--- config.mk ---
export PLATFORM = asap7
export DESIGN_NAME = puf_eval_ctrl
export DESIGN_NICKNAME = d
export VERILOG_FILES = /design/src/rtl/puf_eval_ctrl.sv
export SDC_FILE = /design/constraint.sdc
export NUM_CORES = 1
export LEC_CHECK = 0
export ABC_AREA = 1
export ABC_CLOCK_PERIOD_IN_PS = 535
export BUFFER_PORTS_ARGS = -buffer_cell BUFx2_ASAP7_75t_R
export CAP_MARGIN = 10
export CELL_PAD_IN_SITES_DETAIL_PLACEMENT = 1
export CELL_PAD_IN_SITES_GLOBAL_PLACEMENT = 2
export CORE_ASPECT_RATIO = 1.2
export CORE_MARGIN = 1
export CORE_UTILIZATION = 33
export CORNER = TC
export DETAILED_ROUTE_END_ITERATION = 10
export GPL_TIMING_DRIVEN = 0
export HOLD_SLACK_MARGIN = 2.0
export PLACE_DENSITY = 0.95
export SYNTH_ARGS = -nofsm -noshare
export SYNTH_HDL_FRONTEND = slang
export SYNTH_SLANG_ARGS = --single-unit
--- constraint.sdc ---
# times in ps, capacitances in fF
create_clock -name clk -period 535 [get_ports clk]
set_input_delay 53.5 -clock clk [delete_from_list [all_inputs] [get_ports clk]]
set_output_delay 53.5 -clock clk [all_outputs]
set_load 3 [all_outputs]
--- src/rtl/puf_eval_ctrl.sv ---
// puf_eval_ctrl: challenge/response evaluation controller for arbiter-PUF delay-chain channels.
// Build option PUF_VOTE_EN: NVOTE-fold majority voting with per-channel stability; otherwise one evaluation.
module puf_eval_ctrl #(
  parameter int CW     = 64,
  parameter int NCH    = 4,
  parameter int SETTLE = 8,
  parameter int NVOTE  = 5
) (
  input  logic           clk,
  input  logic           rst,
  input  logic           start,
  input  logic [CW-1:0]  c,
  output logic [CW-1:0]  pufChal,
  output logic           tigSignal,
  input  logic [NCH-1:0] arbResp,
  output logic           busy,
  output logic           respReady,
  output logic [NCH-1:0] respBits,
  output logic           respXor,
  output logic [NCH-1:0] respStable
);

`ifdef PUF_VOTE_EN
  localparam int NV = NVOTE;
`else
  localparam int NV = 1;
`endif
  localparam int PW = $clog2(SETTLE + 1);
  localparam int EW = $clog2(NV + 1);

  if (NCH < 1 || NCH > 32 || SETTLE < 1 || NVOTE < 1 || (NVOTE % 2) == 0) begin : g_param_check
    $error("puf_eval_ctrl: illegal parameter set");
  end

  typedef enum logic [2:0] {IDLE, LOAD, FIRE, SAMPLE, RELAX, DONE} state_t;

  state_t         state, nextState;
  logic [PW-1:0]  phaseCnt;
  logic [EW-1:0]  evalCnt;
  logic           phaseEnd, accept, enterDone;
  logic [NCH-1:0] voteBits, voteStable;

  assign phaseEnd  = (phaseCnt == PW'(SETTLE - 1));
  assign accept    = (state == IDLE) && start;
  assign enterDone = (state == RELAX) && (nextState == DONE);

  // NOTE: every clocked block uses non-blocking assignments so all flops update from pre-edge values.
  always_ff @(posedge clk) begin
    if (rst) state <= IDLE;
    else     state <= nextState;
  end

  // NOTE: nextState takes a default before the case so no path leaves it unassigned (no latch).
  always_comb begin
    nextState = state;
    unique case (state)
      IDLE:    if (start) nextState = LOAD;
      LOAD:    nextState = FIRE;
      FIRE:    if (phaseEnd) nextState = SAMPLE;
      SAMPLE:  nextState = RELAX;
      RELAX:   if (phaseEnd) nextState = (evalCnt < EW'(NV)) ? FIRE : DONE;
      DONE:    nextState = IDLE;
      default: nextState = IDLE;
    endcase
  end

  always_comb begin
    tigSignal = (state == FIRE) || (state == SAMPLE);
    busy      = (state != IDLE);
    respReady = (state == DONE);
  end

  // Phase timer restarts on every state change; only FIRE and RELAX ever reach phaseEnd.
  always_ff @(posedge clk) begin
    if (rst) begin
      phaseCnt   <= '0;
      evalCnt    <= '0;
      pufChal    <= '0;
      respBits   <= '0;
      respXor    <= 1'b0;
      respStable <= '0;
    end else begin
      if (state != nextState)                 phaseCnt <= '0;
      else if (state == FIRE || state == RELAX) phaseCnt <= phaseCnt + PW'(1);

      if (accept)               evalCnt <= '0;
      else if (state == SAMPLE) evalCnt <= evalCnt + EW'(1);

      if (accept) pufChal <= c;

      if (enterDone) begin
        respBits   <= voteBits;
        respXor    <= ^voteBits;
        respStable <= voteStable;
      end
    end
  end

`ifdef PUF_VOTE_EN
  logic [EW-1:0] onesCnt [NCH];

  // NOTE: the ones-counters are a few flops per channel, not a RAM, so they take the reset like any register.
  always_ff @(posedge clk) begin
    if (rst || accept) begin
      for (int i = 0; i < NCH; i++) onesCnt[i] <= '0;
    end else if (state == SAMPLE) begin
      for (int i = 0; i < NCH; i++) onesCnt[i] <= onesCnt[i] + EW'(arbResp[i]);
    end
  end

  always_comb begin
    voteBits   = '0;
    voteStable = '0;
    for (int i = 0; i < NCH; i++) begin
      voteBits[i]   = (onesCnt[i] > EW'(NV / 2));
      voteStable[i] = (onesCnt[i] == '0) || (onesCnt[i] == EW'(NV));
    end
  end
`else
  logic [NCH-1:0] sampleBits;

  always_ff @(posedge clk) begin
    if (rst)                  sampleBits <= '0;
    else if (state == SAMPLE) sampleBits <= arbResp;
  end

  assign voteBits   = sampleBits;
  assign voteStable = '1;
`endif

endmodule

==> metrics.txt, run 1 <==
flops & latches, synth=82; clk_skew=~3.8 ps; TritonCTS clock tree=built; TritonCTS Buffers=9; Port Buffers=~150; starting DRC count in detailed routing=42; Slowest cell on crit path=DFFHQNx1; worst slack, placed=~270 ps; Chip Width=between 10 and 15 µm; Max Cap Viol=0; DRC Markers=0; Pwr Density=a little under 7000 nW/µm²; maximum clock insertion buffer count=2; crit start category=register; effective utilization at floorplan=roughly 34%; final hold vios=0; Arr. time, crit path=about 240 ps; worst vdd ir=between 0.0015 and 0.002 V; crit path cell chain=BUFx6f, INVx1, NAND2x1, NOR2x1, BUFx2; CTS root buf=BUFx4; n_diodes=0; cell area after synthesis=51.5 µm²; Synth cell types=23; Tmin final=around 300 ps; total wire length=roughly 1.2 mm; crit-path max cell delay=~60 ps; TritonRoute pass-1 iters=2; hold_buf cts=0; Post-DRT Antenna Nets=0; GRT Util Overall=around 7.1%; yosys warns=1; Final Max Tran Viols=0; fmax=around 3.4 GHz; worst-path maximum fanout=8; vias per std cell=between 5 and 6; core box area=between 150 and 200 µm²; DR WL/cell=roughly 1.8 µm; Seq/Total Area, Yosys=~46%; Hold Crit Class=in2reg; Nets=approximately 620; global-route wire length before repair=1.89 mm; area growth from synthesis to layout=30.2%; outcome=finished clean; Lkg Pwr=between 60 and 70 nW; vias in the first global route=about 4k; share of cells above drive strength 1=about 62%; die height=15.7 µm; boundary pin count=roughly 150; PostCTS Resize Cnt=0; Mapped Cells=a little under 400; hold path cells=2; Worst path top cell family by delay=buffers and inverters; CTS HTree Levels=3; DP HPWL=952 µm; site row count=50; CTS sink count=82; count of final setup violators=0; fillcell total=slightly above 1k; Slew @ Worst Pin=around 70 ps; Remaining Overflow, GRT=0; R2R Path End=phaseCnt[1]$_SDFFE_PP0P_; Final Cycle Share=between 50% and 60%; clock slew at reported path FFs=around 25 ps; reg2reg path depth=7; clock insertion delay at the later pin of the skew report=64 ps; Tot Pwr=between 0.0004 and 0.0005 W; syn_nets=463; endpoint class of the critical path=primary output; setup slack after layout=239 ps; total setup buffers inserted after CTS=0; Via Count=3779; gpl congestion=about 0.54; Max-Slew Margin vs Limit=between 70% and 80%; RSZ-0062 raised after global routing=no; WP data required=roughly 480 ps; die footprint=between 200 and 250 µm²; hold path endpoint=respXor$_SDFFE_PP0P_; Avg Inst Size Synth=about 0.13 µm²; reg2reg setup slack=~270 ps; Buf/Inv on CP=3; Reg-to-Reg Start=state[1]$_SDFF_PP0_; Hold Startpoint=rst; largest net degree at the start of global routing=14; final setup TNS=0 ps; Crit Path Class=reg2out
==> cell usage after synthesis <==
master    instances  share of area (%)
OAI22x1           1               0.28
AND3x1            1               0.17
NOR3x1            4                1.2
NAND2x1           5               0.85
NOR2x1            6                1.0
INVx2             5               0.57
INVx1            83                7.0
BUFx6f            7                2.0
AOI211x1          1               0.34
OA21x2          130                 26
AO21x1            6                1.0
BUFx2            18                2.5
OR3x1             4               0.68
XOR2x2            4                1.2
NOR2x2            8                2.3
NAND3x1           1               0.31
DFFHQNx1         82                 46
AOI21x1          11                2.5
OA211x2           4               0.91
AND2x2            1               0.17
NAND2x2           5                1.4
OAI21x1           3               0.68
XNOR2x2           2               0.62
==> power by group <==
group	leakage, nW	internal [W]	switching (W)
clock network	2.76	0.0000711	0.0000628
logic	39.4	0.0000545	0.0000581
registers	18.5	0.000202	0.00000510
total	60.6	0.000327	0.000126
==> flip-flops by register name, indices dropped and copies added, names as in the netlist <==
| signal | cells |
|---|---|
| respStable | 1 |
| respXor | 1 |
| pufChal | 64 |
| state | 3 |
| evalCnt | 1 |
| respBits | 4 |
| phaseCnt | 4 |
| sampleBits | 4 |
==> layer usage <==
| metal | vias to the layer above | wire length (µm) | track usage, % | part of all wire (%) |
|---|---|---|---|---|
| M2 | 1928 | 460 | 14.3 | 39 |
| M4 | 89 | 94 | 2.53 | 7.9 |
| M6 | 0 | 0 | 0 | 0 |
| M7 | - | 0 | 0 | 0 |
| M3 | 212 | 544 | 14.2 | 46 |
| M1 | 1550 | - | - | - |
| M5 | 0 | 94 | 3.99 | 7.9 |
==> placed cells by master, fill, tap and decap left out, drive strengths merged <==
cell type	n
NAND2	10
OA21	130
DFFHQN	82
NAND3	1
XOR2	4
OA211	4
XNOR2	2
AO21	6
AOI211	1
NOR2	14
AOI21	11
INV	90
AND3	1
BUF	184
OAI22	1
NOR3	4
OAI21	3
OR3	4
AND2	1
==> worst max path at each step <==
stage | startpoint | endpoint | slack (ps) | depth (start not counted)
floorplan | state[1]$_SDFF_PP0_ | phaseCnt[1]$_SDFFE_PP0P_ | 289 | 7
global placement | state[2]$_SDFF_PP0_ | pufChal[19]$_SDFFE_PP0P_ | 275 | 7
detailed placement | state[2]$_SDFF_PP0_ | pufChal[19]$_SDFFE_PP0P_ | 271 | 7
CTS | state[0]$_SDFF_PP0_ | respReady | 234 | 5
global route | state[0]$_SDFF_PP0_ | respReady | 227 | 5
finish | state[0]$_SDFF_PP0_ | respReady | 239 | 5
==> cell type report <==
cell class	instances	area, µm²	area share [%]
plain buffers	25	2.33	3.48
well taps	100	2.92	4.34
inverters	88	3.92	5.84
multi-input cells	197	21.4	31.8
repair buffers	145	10.6	15.8
clock inverters	2	0.146	0.217
flip-flops and latches	82	23.9	35.6
clock buffers	14	1.95	2.91
==> through the flow <==
stage                     utilization, %  area [µm²]  cells  hold slack, ps
final                               43.8        67.1    653            15.1
after global routing                43.8        67.1    653            12.6
after CTS                           43.8        67.1    653            12.4
after detailed placement            42.5        65.0    637            54.0
after global placement              42.5        65.0    637            53.3
after floorplan                        -        51.5    392            51.4
==> logic make-up (layout without fill, tap and decap cells) <==
logic type	after synthesis	after routing	share of synthesized area, %
AOI/OAI and AO/OA	156	156	31.5
and+or+nand+nor	35	35	8.12
xor gates and xnor gates	6	6	1.87
buffers and inverters	113	274	12.1
DFF	82	82	46.4
Power figures use the tool's default switching activity.
==> inputs of run 2 (changes only) <==
Settings changed: ABC_CLOCK_PERIOD_IN_PS 535 to 276, CORE_UTILIZATION 33 to 31, PLACE_DENSITY 0.95 to 0.93.
Clock period 535 ps to 276 ps, I/O delays scaled along.
==> run 2 against run 1 <==
Net effect: flip-flop and latch count did not move; sequential power rose by 94%; global-route usage rose by 0.20 points; highest routed layer unchanged.
==> metrics.txt, run 2 (synthesis results as in run 1) <==
site row count=between 50 and 60; total wire length=between 1 and 1.5 mm; CTS HTree Levels=3; crit-path max cell delay=about 80 ps; boundary pin count=around 150; Port Buffers=between 100 and 150; Tot Pwr=approximately 0.00090 W; fmax=between 3 and 4 GHz; DP HPWL=~950 µm; crit start category=register; Final Cycle Share=between 90% and 100%; fillcell total=1123; Arr. time, crit path=approximately 310 ps; area growth from synthesis to layout=39.9%; n_diodes=0; commonest non-fill, non-tap cell in the layout=BUFx2; worst-path maximum fanout=10; Slew @ Worst Pin=67.0 ps; CTS sink count=~80; Lkg Pwr=65.3 nW; crit path launch=state[2]$_SDFF_PP0_; clk_skew=~4 ps; die height=approximately 16 µm; Remaining Overflow, GRT=0; Via Count=a little over 4k; outcome=finished clean; maximum clock insertion buffer count=2; reg2reg setup slack=~16 ps; final hold vios=0; reg2reg path depth=7; starting DRC count in detailed routing=45; crit path cell chain=INVx2, NOR2x2, NAND2x2, BUFx6f, BUFx6f, OA21x2, OA21x2; count of final setup violators=0; largest net degree at the start of global routing=14; RSZ-0062 raised after global routing=no; clock slew at reported path FFs=approximately 25 ps; Slowest cell on crit path=DFFHQNx1; Chip Width=between 10 and 15 µm; Final Max Tran Viols=0; DR WL/cell=around 1.8 µm; clock insertion delay at the later pin of the skew report=65 ps; endpoint class of the critical path=register; Post-DRT Antenna Nets=0; core box area=roughly 160 µm²; Max Cap Viol=0; R2R Path End=pufChal[54]$_SDFFE_PP0P_; effective utilization at floorplan=between 30 and 40%; max reg flops=64; DRC Markers=0; Nets=685; multi-input logic area=between 20 and 25 µm²; Reg-to-Reg Start=state[2]$_SDFF_PP0_; GRT Util Overall=7.35%; global-route wire length before repair=approximately 2.1 mm; Critical Path End=pufChal[54]$_SDFFE_PP0P_; WP data required=between 300 and 400 ps; gpl congestion=about 0.54; vias in the first global route=around 4.3k; Top reg by flops=pufChal; vias per std cell=between 5 and 6; Max-Slew Margin vs Limit=79.1%; Hold Crit Class=in2reg; TritonCTS Buffers=9; final setup TNS=0 ps; CTS root buf=BUFx4; Tmin final=260 ps; TritonRoute pass-1 iters=3; Crit Path Class=reg2reg; die footprint=222 µm²; TritonCTS clock tree=built; Pwr Density=~12000 nW/µm²; worst vdd ir=0.00449 V; share of cells above drive strength 1=66.7%; register area=around 24 µm²; most frequent cells in the layout=BUFx2 (229), OA21x2 (130), INVx1 (82)
## run 2: cell count changes in the layout (fill, tap and decap cells not counted), sizes merged
cell,before,now
BUF,184,250
## run 2: power breakdown
group	total, W	internal [W]	switching, W	leakage, nW
logic	0.000236	0.000118	0.000118	44.0
registers	0.000401	0.000391	0.00000995	18.5
clock network	0.000261	0.000138	0.000123	2.76
total	0.000898	0.000647	0.000251	65.3
## run 2: critical path, delay by kind of cell (launching register included)
| kind | cells | cell delay [ps] |
|---|---|---|
| buf+inv | 3 | 79 |
| flops | 1 | 80 |
| compound gates | 2 | 44 |
| simple gates | 2 | 41 |
## run 2: area by class of cell
cell class              count  share of cell area (%)
plain buffers              25                    3.24
clock buffers              14                    2.71
clock inverters             2                   0.202
inverters                  88                    5.46
multi-input cells         197                    29.6
flip-flops and latches     82                    33.2
well taps                 104                    4.21
repair buffers            211                    21.4
## run 2: stage by stage
| stage | cell area [µm²] | hold WS (ps) | utilization (%) | worst slack (ps) | std cells |
|---|---|---|---|---|---|
| 5_1_grt | 72.1 | 2.59 | 43.8 | 4.81 | 723 |
| 3_3_place_gp | 65.1 | 53.1 | 39.6 | 17.4 | 641 |
| 6_report | 72.1 | 4.53 | 43.8 | 15.8 | 723 |
| 4_1_cts | 72.0 | 4.27 | 43.7 | 5.70 | 722 |
| 2_1_floorplan | 51.5 | 51.4 | - | 30.5 | 392 |
| 3_5_place_dp | 65.1 | 53.7 | 39.6 | 14.1 | 641 |
## run 2: repair_timing
item | CTS | global route
endpoints found under the setup margin | 0 | 2
hold buffers | 65 | 0
hold endpoints to repair | 71 | 0
resized for setup | 0 | 2
setup buffers | 0 | 1
## run 2: worst min path at each step
stage / start / to / slack (ps) / depth (start not counted)
6_report: rst / state[1]$_SDFF_PP0_ / 5 / 3
5_1_grt: rst / state[1]$_SDFF_PP0_ / 3 / 3
4_1_cts: rst / respXor$_SDFFE_PP0P_ / 4 / 3
3_5_place_dp: respBits[1]$_SDFFE_PP0P_ / respBits[1]$_SDFFE_PP0P_ / 54 / 1
3_3_place_gp: respBits[0]$_SDFFE_PP0P_ / respBits[0]$_SDFFE_PP0P_ / 53 / 1
2_1_floorplan: respBits[0]$_SDFFE_PP0P_ / respBits[0]$_SDFFE_PP0P_ / 51 / 1
## run 2: metal layers
| metal | track usage [%] | routed length, µm |
|---|---|---|
| M4 | 2.28 | 82 |
| M3 | 15.6 | 637 |
| M6 | 0 | 0 |
| M5 | 3.32 | 80 |
| M7 | 0 | 0 |
| M2 | 14.6 | 509 |
==> inputs of run 3 (changes only) <==
Settings changed: CAP_MARGIN 10 to unset, REMOVE_ABC_BUFFERS set to 1.
==> run 3 against run 2 <==
Net effect: clock power fell by 13%; combinational power is essentially flat; cell count fell by 1.7%; critical path type is now reg2out; critical endpoint is now busy; highest routed layer unchanged.
==> metrics.txt, run 3 (synthesis results as in run 1) <==
Slew @ Worst Pin=around 140 ps; crit path cell chain=NAND2x2, NOR2x2, INVx1, BUFx2; area growth from synthesis to layout=38.4%; crit start category=register; final hold vios=0; gpl congestion=0.543; Post-DRT Antenna Nets=0; effective utilization at floorplan=between 30% and 40%; crit path launch=state[1]$_SDFF_PP0_; largest net degree at the start of global routing=65; Hold Startpoint=arbResp[3]; CTS HTree Levels=3; Nets=674; CTS sink count=between 80 and 90; count of final setup violators=0; endpoint class of the critical path=primary output; DRC Markers=0; TritonRoute pass-1 iters=2; WP data required=248 ps; final setup TNS=0 ps; starting DRC count in detailed routing=34; core box area=roughly 160 µm²; Port Buffers=146; Chip Width=between 10 and 15 µm; DR WL/cell=approximately 1.9 µm; P_int=a little over 0.0006 W; CTS root buf=BUFx4; Clock power frac=between 20% and 30%; die footprint=222 µm²; Tmin final=266 ps; Max-Slew Margin vs Limit=between 50% and 60%; site row count=52; total wire length=about 1.3 mm; multi-input logic area=between 20 and 25 µm²; Final Max Tran Viols=0; switch share=between 20% and 30%; Remaining Overflow, GRT=0; register area=between 20 and 25 µm²; clock slew at reported path FFs=about 26 ps; maximum clock insertion buffer count=2; Reg-to-Reg Start=state[1]$_SDFF_PP0_; n_diodes=0; TritonCTS clock tree=built; share of cells above drive strength 1=about two thirds; Tot Pwr=between 0.0008 and 0.0009 W; Via Count=about 4k; combinational share of power=between 20 and 30%; clk_skew=~3.9 ps; worst-path maximum fanout=5; vias per std cell=about 5.8; most frequent cells in the layout=BUFx2 (214), OA21x2 (130), INVx1 (82); TritonCTS Buffers=9; Buf/Inv on CP=2; vias in the first global route=4398; setup slack after layout=a little under 10 ps; Worst path top cell family by delay=flip-flops; fmax=3.76 GHz; DP HPWL=between 800 and 900 µm; Top reg by flops=pufChal; crit-path max cell delay=75 ps; Crit Path Class=reg2out; sequential power share=a little under half; reg2reg setup slack=between 9 and 10 ps; worst vdd ir=0.00338 V; Net Switching=about 0.00025 W; die height=16.1 µm; Arr. time, crit path=approximately 240 ps; outcome=finished clean; Slowest cell on crit path=DFFHQNx2; worst slack, placed=-218 ps; tightest hold margin=between 10 and 15 ps; GRT Util Overall=approximately 7.5%; Pwr Density=around 12000 nW/µm²; boundary pin count=~150; fillcell total=approximately 1.1k; Lkg Pwr=roughly 64 nW; Final Cycle Share=between 90% and 100%; max reg flops=64; commonest non-fill, non-tap cell in the layout=BUFx2; clock insertion delay at the later pin of the skew report=64 ps; Hold Crit Class=in2reg; Max Cap Viol=0; global-route wire length before repair=2.12 mm
-- run 3: cell count changes in the layout (fill, tap and decap cells not counted), sizes merged --
cell   before  now
BUF       250  232
INV        90   93
NAND2      10   13
-- run 3: what timing repair did --
action	4_1_cts	5_1_grt
gates cloned	3	1
endpoints found under the hold margin	71	0
pin swaps	2	3
setup endpoints to repair	71	47
resized for setup	10	2
hold buffers	67	0
setup buffers	2	5
-- run 3: per-layer routing --
metal  track usage, %  vias to the layer above  routed length (µm)
M7                  0                        -                   0
M6                  0                        0                   0
M5               3.43                        0                  84
M4               1.96                       98                  73
M3               16.1                      208                 675
M2               14.8                     2153                 511
M1                  -                     1662                   -
-- run 3: final timing paths --
check,endpoint,cells past startpoint
max,busy,4
min reg2reg,respBits[2]$_SDFFE_PP0P_,1
min,sampleBits[3]$_SDFFE_PP0P_,3
max reg2reg,pufChal[19]$_SDFFE_PP0P_,6
-- run 3: power by group through the flow --
stage	Sequential (W)	Clock, W	Combinational [W]
after floorplan	0.000415	0	0.000145
final	0.000401	0.000226	0.000237
after global routing	0.000402	0.000242	0.000248
after detailed placement	0.000416	0	0.000209
after CTS	0.000402	0.000232	0.000234
after global placement	0.000416	0	0.000211
-- run 3: final cells by class --
type / instances / area share [%]
sequential: 82 / 33.6
multi-input combinational: 200 / 30.6
timing repair buffer: 221 / 23.4
inverter: 88 / 5.64
tap: 104 / 4.25
clock buffer: 11 / 2.00
clock inverter: 4 / 0.409
timing repair inverter: 1 / 0.123
-- run 3: per-stage QoR --
| step | cell area (µm²) | utilization [%] | cells |
|---|---|---|---|
| floorplan | 49.2 | - | 367 |
| global placement | 62.9 | 38.2 | 617 |
| detailed placement | 63.2 | 38.4 | 618 |
| CTS | 70.8 | 43.0 | 705 |
| global route | 71.3 | 43.3 | 711 |
| finish | 71.3 | 43.3 | 711 |
-- run 3: tightest hold or removal path: stages --
cell and delay (ps):
BUFx2 13, OR3x1 14, OA211x2 22
